**config.mk**
```make
export PLATFORM = ihp-sg13g2
export DESIGN_NAME = fifo_write_arbiter
export DESIGN_NICKNAME = d
export VERILOG_FILES = /design/src/rtl/fifo_write_arbiter_pkg.sv /design/src/rtl/fifo_write_arbiter_pick.sv /design/src/rtl/fifo_write_arbiter.sv
export SDC_FILE = /design/constraint.sdc
export NUM_CORES = 1
export LEC_CHECK = 0
export CELL_PAD_IN_SITES_DETAIL_PLACEMENT = 2
export CELL_PAD_IN_SITES_GLOBAL_PLACEMENT = 2
export CORE_ASPECT_RATIO = 1.4
export CORE_MARGIN = 18
export CORE_UTILIZATION = 25
export CTS_CLUSTER_DIAMETER = 60
export DETAILED_ROUTE_END_ITERATION = 10
export DONT_BUFFER_PORTS = 1
export PLACE_DENSITY = 0.68
export SETUP_SLACK_MARGIN = 0.2
export SYNTH_ARGS = -nofsm -noshare
export SYNTH_HDL_FRONTEND = slang
export SYNTH_SLANG_ARGS = --single-unit
```
**constraint.sdc**
```tcl
create_clock -name clk_i -period 1.7 [get_ports clk_i]
set_input_delay 0.17 -clock clk_i [delete_from_list [all_inputs] [get_ports clk_i]]
set_output_delay 0.17 -clock clk_i [all_outputs]
set_load 0.03 [all_outputs]
```
**src/rtl/fifo_write_arbiter_pkg.sv**
```systemverilog
// Shared types and the round-robin pick helper for the FIFO write-side arbiter.
package fifo_write_arbiter_pkg;

    localparam int unsigned BIT_WIDTH      = 32;
    localparam int unsigned WRITE_SIZE_DEF = 2;
    localparam int unsigned MAX_REQ        = 16;
    localparam int unsigned PICK_W         = 4;

    typedef enum logic {
        ARB_IDLE  = 1'b0,
        ARB_BURST = 1'b1
    } arb_state_e;

    typedef logic [BIT_WIDTH-1:0]        word_t;
    typedef word_t [WRITE_SIZE_DEF-1:0] beat_t;

    // First set bit of valid scanning upward from ptr, wrapping modulo num.
    function automatic logic [PICK_W-1:0] rr_pick(
        input logic [MAX_REQ-1:0] valid,
        input logic [PICK_W-1:0]  ptr,
        input int unsigned        num
    );
        logic [PICK_W-1:0] pick;
        logic              found;
        int unsigned       j;
        pick  = '0;
        found = 1'b0;
        for (int unsigned k = 0; k < MAX_REQ; k++) begin
            if (k < num) begin
                j = 32'(ptr) + k;
                if (j >= num) j = j - num;
                if (!found && valid[PICK_W'(j)]) begin
                    found = 1'b1;
                    pick  = PICK_W'(j);
                end
            end
        end
        return pick;
    endfunction

endpackage

```
**src/rtl/fifo_write_arbiter_pick.sv**
```systemverilog
// Combinational rotate/priority-encode of a request vector from a round-robin pointer.
module fifo_write_arbiter_pick
    import fifo_write_arbiter_pkg::*;
#(
    parameter int unsigned NUM_REQ = 4,
    parameter int unsigned IDX_W   = $clog2(NUM_REQ)
) (
    input  logic [NUM_REQ-1:0] i_valid,
    input  logic [IDX_W-1:0]   i_ptr,
    output logic [IDX_W-1:0]   o_idx,
    output logic               o_any
);

    // Pick index and any-valid flag from the rotated request vector.
    always_comb begin
        o_any = |i_valid;
        o_idx = IDX_W'(rr_pick(MAX_REQ'(i_valid), PICK_W'(i_ptr), NUM_REQ));
    end

endmodule

```
**src/rtl/fifo_write_arbiter.sv**
```systemverilog
// Round-robin burst arbiter sharing one FIFO write port among NUM_REQ producers.
module fifo_write_arbiter
    import fifo_write_arbiter_pkg::*;
#(
    parameter int unsigned WIDTH      = BIT_WIDTH,
    parameter int unsigned WRITE_SIZE = WRITE_SIZE_DEF,
    parameter int unsigned NUM_REQ    = 4,
    parameter int unsigned BURST_LEN  = 4
) (
    input  logic                                         clk_i,
    input  logic                                         reset_i,
    input  logic [NUM_REQ-1:0]                           req_valid_i,
    input  logic [NUM_REQ-1:0]                           req_last_i,
    input  logic [NUM_REQ-1:0][WRITE_SIZE-1:0][WIDTH-1:0] req_data_i,
    output logic [NUM_REQ-1:0]                           req_ready_o,
    output logic                                         fifo_valid_o,
    output logic [WRITE_SIZE-1:0][WIDTH-1:0]             fifo_data_o,
    input  logic                                         fifo_ready_i,
    output logic [NUM_REQ-1:0]                           grant_o,
    output logic                                         busy_o
);

    localparam int unsigned IDX_W = $clog2(NUM_REQ);
    localparam int unsigned CNT_W = $clog2(BURST_LEN + 1);

    arb_state_e          r_state,     w_state_nxt;
    logic [IDX_W-1:0]    r_grant_idx, w_grant_idx_nxt;
    logic [NUM_REQ-1:0]  r_grant,     w_grant_nxt;
    logic [IDX_W-1:0]    r_rr_ptr,    w_rr_ptr_nxt;
    logic [CNT_W-1:0]    r_beat_cnt,  w_beat_cnt_nxt;
    logic                r_busy,      w_busy_nxt;

    logic [IDX_W-1:0]    w_pick_idx;
    logic                w_any_valid;
    logic                w_hs;
    logic                w_release;
    logic [IDX_W-1:0]    w_ptr_after;

    fifo_write_arbiter_pick #(
        .NUM_REQ (NUM_REQ),
        .IDX_W   (IDX_W)
    ) u_pick (
        .i_valid (req_valid_i),
        .i_ptr   (r_rr_ptr),
        .o_idx   (w_pick_idx),
        .o_any   (w_any_valid)
    );

    // State, grant, pointer and beat counter registers.
    always_ff @(posedge clk_i) begin
        if (reset_i) begin
            r_state     <= ARB_IDLE;
            r_grant_idx <= '0;
            r_grant     <= '0;
            r_rr_ptr    <= '0;
            r_beat_cnt  <= '0;
            r_busy      <= 1'b0;
        end else begin
            r_state     <= w_state_nxt;
            r_grant_idx <= w_grant_idx_nxt;
            r_grant     <= w_grant_nxt;
            r_rr_ptr    <= w_rr_ptr_nxt;
            r_beat_cnt  <= w_beat_cnt_nxt;
            r_busy      <= w_busy_nxt;
        end
    end

    // Next-state logic and the granted-port mux onto the FIFO write port.
    always_comb begin
        w_state_nxt     = r_state;
        w_grant_idx_nxt = r_grant_idx;
        w_grant_nxt     = r_grant;
        w_rr_ptr_nxt    = r_rr_ptr;
        w_beat_cnt_nxt  = r_beat_cnt;
        w_busy_nxt      = r_busy;
        req_ready_o     = '0;
        fifo_valid_o    = 1'b0;
        fifo_data_o     = req_data_i[r_grant_idx];
        w_hs            = 1'b0;
        w_release       = 1'b0;
        w_ptr_after     = (r_grant_idx == IDX_W'(NUM_REQ - 1)) ? '0
                                                               : r_grant_idx + IDX_W'(1);

        unique case (r_state)
            ARB_IDLE: begin
                if (w_any_valid) begin
                    w_state_nxt     = ARB_BURST;
                    w_grant_idx_nxt = w_pick_idx;
                    w_grant_nxt     = NUM_REQ'(1) << w_pick_idx;
                    w_beat_cnt_nxt  = '0;
                    w_busy_nxt      = 1'b1;
                end
            end
            ARB_BURST: begin
                fifo_valid_o             = req_valid_i[r_grant_idx];
                req_ready_o[r_grant_idx] = fifo_ready_i;
                w_hs = req_valid_i[r_grant_idx] & fifo_ready_i;
                if (w_hs) begin
                    w_beat_cnt_nxt = r_beat_cnt + CNT_W'(1);
                    w_release = req_last_i[r_grant_idx] ||
                                (r_beat_cnt == CNT_W'(BURST_LEN - 1));
                end else begin
                    w_release = !req_valid_i[r_grant_idx];
                end
                if (w_release) begin
                    w_state_nxt  = ARB_IDLE;
                    w_grant_nxt  = '0;
                    w_busy_nxt   = 1'b0;
                    w_rr_ptr_nxt = w_ptr_after;
                end
            end
            default: w_state_nxt = ARB_IDLE;
        endcase
    end

    assign grant_o = r_grant;
    assign busy_o  = r_busy;

endmodule

```
==> results.toml, run 1 <==
[sta]
number_of_max_fanout_violations_in_the_final_report = 0
final_hold_viol_count = 0
max_slew_margin = 0.809
setup_viol_count_final = 0
fin_ws_ns = 0.331
clock.fmax_mhz = 730
timing.setup.tns_ns = 0
timing_max_transition_violations_final = 0
transition_time_at_the_pin_with_the_least_slew_margin_ns = 0.479
fin_worst_skew_ns = 0.00457
final_worst_path_cycle_share = 0.805
rsz0062_at_grt = "no"
min_period_ns = 1.37

[synthesis]
yosysTopAreaCellShare = 0.595
netlist_area_um2 = 4160
postSynthAreaPerCell_um2 = 22.5
number_of_warnings_reported_in_the_yosys_synthesis_log = 1
synth_top_flop_cell = "sg13g2_dfrbpq_1"
synth.area.top_cells = "sg13g2_mux4_1 (60%), sg13g2_dfrbpq_1 (15%), sg13g2_buf_2 (3.1%)"
post-synth-top-area-cell = "sg13g2_mux4_1"
synth_cells = 185
synth.yosys.seq_area_share = 0.153
synth_cell_types = 32
postSynthRegisterBits = 13

[floorplanning]
die_y_extent_um = 189
dieArea_um2 = 27400
floorplan.initialDensity = 0.254
row_count = 40
design.core.area_um2 = 16400
chipWidth_um = 145
tap_cells = 0
ios = 341

[clock_tree]
clk_root_buffer_cell = "sg13g2_buf_8"
tritoncts = "built"
cts.clk_slew.worst_paths_ns = 0.03
clockBufferDepth = 2
tritoncts.num_buffers = 3
tritoncts_num_sinks = 13
cts_setup_buffers = 0
htree_num_levels = 1
clk-insertion-delay-late_ns = 0.13

[critical_path]
crit_fanout = 8
worst-setup-path-type = "reg2out"
worst-r2r-setup-slack_ns = 0.51
critical_path.startpoint_type = "register"
critPathRequiredTime_ns = 1.53
cp.arrival_ns = 1.20
cp-end-kind = "output pin"

[routing]
detail_route.vias_per_cell = 9.51
route.detailed.drc = 0
detail_route.wl_per_cell_um = 81.6
metal2_length_mm = 8.38
wl_metal4_um = 736
wl_metal3_mm = 8.11
vias = 2006
detail_route.first_pass.iterations = 4
initialDrtViolationCount = 99
antenna_left = 0
finalWirelength_mm = 17.2
top_layer_used = "Metal4"

[place]
io_buffers = 0
post-place-ws_ns = 0.325
dp_hpwl_mm = 16.0
weighted_congestion_reported_at_the_end_of_routability_driven_placement = 0.776
placed_standard_cell_area_um2 = 4350

[finish]
n_antenna_cell = 0
commonest_non_fill_non_tap_cell_in_the_layout = "sg13g2_mux4_1"
regArea_um2 = 639
layout.cell_area.non_filler_um2 = 4430
num-fill-cells = 1131
mostFrequentLayoutCells = "sg13g2_mux4_1 (65), sg13g2_inv_1 (13), sg13g2_tiehi (13), sg13g2_buf_1 (13), sg13g2_dfrbpq_1 (12)"
area_delta_synth_final_pct = 6.41
multi_input_gate_area_um2 = 3220
post_route_cells_drive_above_1_share = 0.128
final_net_count = 479

[grt]
antenna_found_initial = 0
grt_max_degree = 13
grt_pass1_wl_mm = 23.1
grt_overflow = 0
globalRouteTotalUtil = 0.0802
first_global_vias = 2038

[power]
power_leakage_nw = 762
worst_ir_drop_vdd_v = 0.00306
power.density_cell_area_nw_per_um2 = 327

[status]
outcome = "completed"

[flow_run]
drv_cap = 0

[hold_path]
worstHoldPathType = "in2reg"
## logic make-up (layout without fill, tap and decap cells)
logic type | Yosys count | after routing | share of synthesized area
xor gates and xnor gates | 1 | 1 | 0.00349
buffers and inverters | 34 | 48 | 0.0715
and+or+nand+nor | 40 | 40 | 0.0920
muxes | 67 | 67 | 0.604
other | 1 | 13 | 0.00174
DFF | 13 | 13 | 0.153
AOI/OAI and AO/OA | 29 | 29 | 0.0741
## through the flow
step / std cells / power, W / utilization / hold WS, ns
floorplan: 197 / 0.00113 / - / 0.288
global placement: 207 / 0.00123 / 0.265 / 0.230
detailed placement: 207 / 0.00124 / 0.265 / 0.230
CTS: 211 / 0.00146 / 0.270 / 0.0811
global route: 211 / 0.00150 / 0.270 / 0.0851
finish: 211 / 0.00145 / 0.270 / 0.0840
## registers in the layout (all words and copies together) (netlist names)
name         count
busy_o           1
grant_o          4
r_beat_cnt       3
r_grant_idx      2
r_rr_ptr         2
r_state          1
## per-layer routing
metal	track usage	up-vias
Metal1	-	904
Metal2	0.189	1036
Metal3	0.130	66
Metal4	0.0108	0
Metal5	0	-
## Yosys cell counts, types with 2 or more instances
master           count
sg13g2_buf_1         4
sg13g2_nand4_1       3
sg13g2_buf_2        14
sg13g2_buf_4         2
sg13g2_nand3b_1      3
sg13g2_nand2_1       5
sg13g2_inv_1        12
sg13g2_nor2_1        5
sg13g2_mux4_1       65
sg13g2_a221oi_1      3
sg13g2_a22oi_1       2
sg13g2_nand2b_1      2
sg13g2_o21ai_1       9
sg13g2_buf_8         2
sg13g2_dfrbpq_1     13
sg13g2_nand3_1       3
sg13g2_nor2b_1       4
sg13g2_and2_1        4
sg13g2_a21o_1        4
sg13g2_mux2_1        2
sg13g2_nor3_1        5
sg13g2_a21oi_1       9
## cell type report
type,count,area share
multi-input cells,137,0.727
flip-flops and latches,13,0.144
repair buffers,32,0.0754
tie cells,13,0.0213
clock buffers,3,0.0160
inverters,12,0.0148
clock inverters,1,0.00123
## critical path, stage by stage, from the launching register on
cell             delay [ns]
sg13g2_dfrbpq_2        0.26
sg13g2_buf_2           0.16
sg13g2_buf_2           0.20
sg13g2_buf_2           0.19
sg13g2_mux4_1          0.26
## power breakdown
group / switching, W / total (W) / internal (W)
Clock: 0.0000872 / 0.000220 / 0.000132
Combinational: 0.000416 / 0.000759 / 0.000343
Sequential: 0.0000265 / 0.000470 / 0.000443
## timing repair
item | in CTS | in global routing
hold buffers | 0 | 0
setup endpoints to repair | 4 | 20
resized for setup | 1 | 1
## worst paths after layout
kind / endpoint / start / depth (start not counted)
worst max-delay path: fifo_data_o[4] / r_grant_idx[0] / 4
worst min-delay path: r_state / reset_i / 1
worst max register to register: grant_o[3] / r_grant_idx[1] / 6
worst min register to register: r_beat_cnt[2] / r_beat_cnt[2] / 2
Power figures use the tool's default switching activity.
==> run 2, diff against run 1 <==
clock period = 1.3 ns   (was 1.7 ns; I/O delays follow)
==> run 2 against run 1 <==
  * Via count rose by 0.55%
  * First-iteration DRC count fell by 27%
  * Critical endpoint is now r_rr_ptr[0]
  * Final cell count grew 12%
  * Critical path depth grew 3
  * Cell area up 14%
  * Worst setup slack got worse by 0.16 ns
  * Total power grew 41%
  * Flip-flop and latch count unchanged
  * Sequential share of layout area down 1.8 points
==> results.toml, run 2 (synthesis results as in run 1) <==
[status]
outcome = "completed"

[routing]
detail_route.first_pass.iterations = 4
vias = 2017
metal2_length_mm = 8.74
initialDrtViolationCount = 72
detail_route.vias_per_cell = 8.55
detail_route.wl_per_cell_um = 72.9
finalWirelength_mm = 17.2
antenna_left = 0
route.detailed.drc = 0
wl_metal4_um = 409
wl_metal3_mm = 8.06

[clock_tree]
tritoncts.num_buffers = 3
tritoncts = "built"
clockBufferDepth = 2
tritoncts_num_sinks = 13
htree_num_levels = 1
hold_buffers = 0
clk_root_buffer_cell = "sg13g2_buf_8"
cts.clk_slew.worst_paths_ns = 0.03
clk-insertion-delay-late_ns = 0.13

[finish]
commonest_non_fill_non_tap_cell_in_the_layout = "sg13g2_mux4_1"
final_net_count = 504
layout.cell_area.non_filler_um2 = 5070
largest_register_ffs = 4
post_route_cells_drive_above_1_share = 0.258
share_of_the_core_filled_with_cells = 0.309
area_delta_synth_final_pct = 21.8
n_antenna_cell = 0
mostFrequentLayoutCells = "sg13g2_mux4_1 (65), sg13g2_buf_8 (19), sg13g2_buf_1 (15), sg13g2_inv_1 (13), sg13g2_tiehi (13)"

[critical_path]
critical_path_buf_inv_count = 2
cp-end-kind = "register"
critPathRequiredTime_ns = 1.31
crit_path_frequent_cell = "sg13g2_buf_1"
worst-setup-path-type = "reg2reg"
critical_path.startpoint_type = "register"
critical_path_s_largest_stage_delay_ns = 0.21
crit_chain = "buf_1, mux2_1, a22oi_1, and3_2, buf_1, o21ai_1, a21oi_1"
startpoint = "r_grant_idx[0]"
timing.critical_path.slowest_stage_cell = "sg13g2_dfrbpq_2"
timing.rr.start = "r_grant_idx[0]"
cp.arrival_ns = 1.13
crit_fanout = 5
timing.critical_path.max_delay_family = "compound AO/OA/AOI/OAI gates"

[grt]
globalRouteTotalUtil = 0.0786
grt_max_degree = 13
first_global_vias = 2069
grt_overflow = 0
grt_pass1_wl_mm = 22.7
antenna_found_initial = 0

[floorplanning]
row_count = 40
die_y_extent_um = 189
tap_cells = 0
design.core.area_um2 = 16400
dieArea_um2 = 27400
chipWidth_um = 145
ios = 341
floorplan.initialDensity = 0.254

[sta]
final_worst_path_cycle_share = 0.865
setup_viol_count_final = 0
max_slew_margin = 0.890
timing.setup.tns_ns = 0
fin_worst_skew_ns = 0.00427
number_of_max_fanout_violations_in_the_final_report = 0
min_period_ns = 1.12
clock.fmax_mhz = 889
rsz0062_at_grt = "yes"
timing_max_transition_violations_final = 0
final_hold_viol_count = 0
transition_time_at_the_pin_with_the_least_slew_margin_ns = 0.276
fin_ws_ns = 0.175

[power]
clockPowerShare = 0.137
report.power.total_w = 0.00205
worst_ir_drop_vdd_v = 0.00383
power.share.combinational = 0.564
power.density_cell_area_nw_per_um2 = 404
power_switching_share = 0.350
power_leakage_nw = 741
power.sequential.fraction = 0.299
switchingPower_w = 0.000716
p_int_w = 0.00133

[place]
dp_hpwl_mm = 15.8
post-place-ws_ns = 0.0475
weighted_congestion_reported_at_the_end_of_routability_driven_placement = 0.768
io_buffers = 0
placed_standard_cell_area_um2 = 4510

[hold_path]
hold_path.startpoint = "reset_i"
worstHoldPathType = "in2reg"

[flow_run]
drv_cap = 0
==> run 2: changes by cell type in the layout (fill, tap and decap cells not counted), sizes merged <==
| cell | previous run | this run |
|---|---|---|
| buf | 35 | 60 |
==> run 2: area by class of cell <==
class / count / area (µm²)
clock buffer: 3 / 70.8
clock inverter: 1 / 5.44
fill: 1092 / 11300
inverter: 12 / 65.3
multi-input combinational: 137 / 3260
sequential: 13 / 642
tie: 13 / 94.3
timing repair buffer: 57 / 933
==> run 2: path summary, 6_finish.rpt <==
| kind | to | slack, ns | depth (start not counted) |
|---|---|---|---|
| hold reg to reg | r_beat_cnt[2] | 0.33 | 2 |
| setup / recovery | r_rr_ptr[0] | 0.18 | 7 |
| hold / removal | r_grant_idx[0] | 0.05 | 1 |
| setup reg to reg | r_rr_ptr[0] | 0.18 | 7 |
==> run 2: metrics by stage <==
| stage | hold slack [ns] | cells |
|---|---|---|
| 2_1_floorplan | 0.288 | 197 |
| 3_3_place_gp | 0.189 | 215 |
| 3_5_place_dp | 0.192 | 215 |
| 4_1_cts | 0.0479 | 228 |
| 5_1_grt | 0.0444 | 236 |
| 6_report | 0.0488 | 236 |
==> run 2: power by group through the flow <==
| stage | logic [W] | registers, W | clock network (W) |
|---|---|---|---|
| after CTS | 0.00108 | 0.000613 | 0.000286 |
| after global routing | 0.00120 | 0.000617 | 0.000299 |
| final | 0.00115 | 0.000613 | 0.000281 |
| after global placement | 0.00102 | 0.000619 | 0 |
| after detailed placement | 0.00103 | 0.000620 | 0 |
| after floorplan | 0.000878 | 0.000604 | 0 |
==> run 2: worst register-to-register path: stages (launching register included) <==
cell             delay, ns
sg13g2_dfrbpq_2       0.21
sg13g2_buf_1          0.08
sg13g2_mux2_1         0.16
sg13g2_a22oi_1        0.11
sg13g2_and3_2         0.21
sg13g2_buf_1          0.09
sg13g2_o21ai_1        0.06
sg13g2_a21oi_1        0.08
==> run 2: timing repair <==
action | CTS | global route
pin swaps | 4 | 13
setup endpoints to repair | 76 | 67
setup buffers | 9 | 8
gates resized for setup | 25 | 30
==> run 2: per-layer routing <==
layer | share of wire | vias up | track usage
Metal5 | 0 | - | 0
Metal4 | 0.024 | 0 | 0.00758
Metal3 | 0.47 | 40 | 0.128
Metal2 | 0.51 | 1028 | 0.187
Metal1 | - | 949 | -
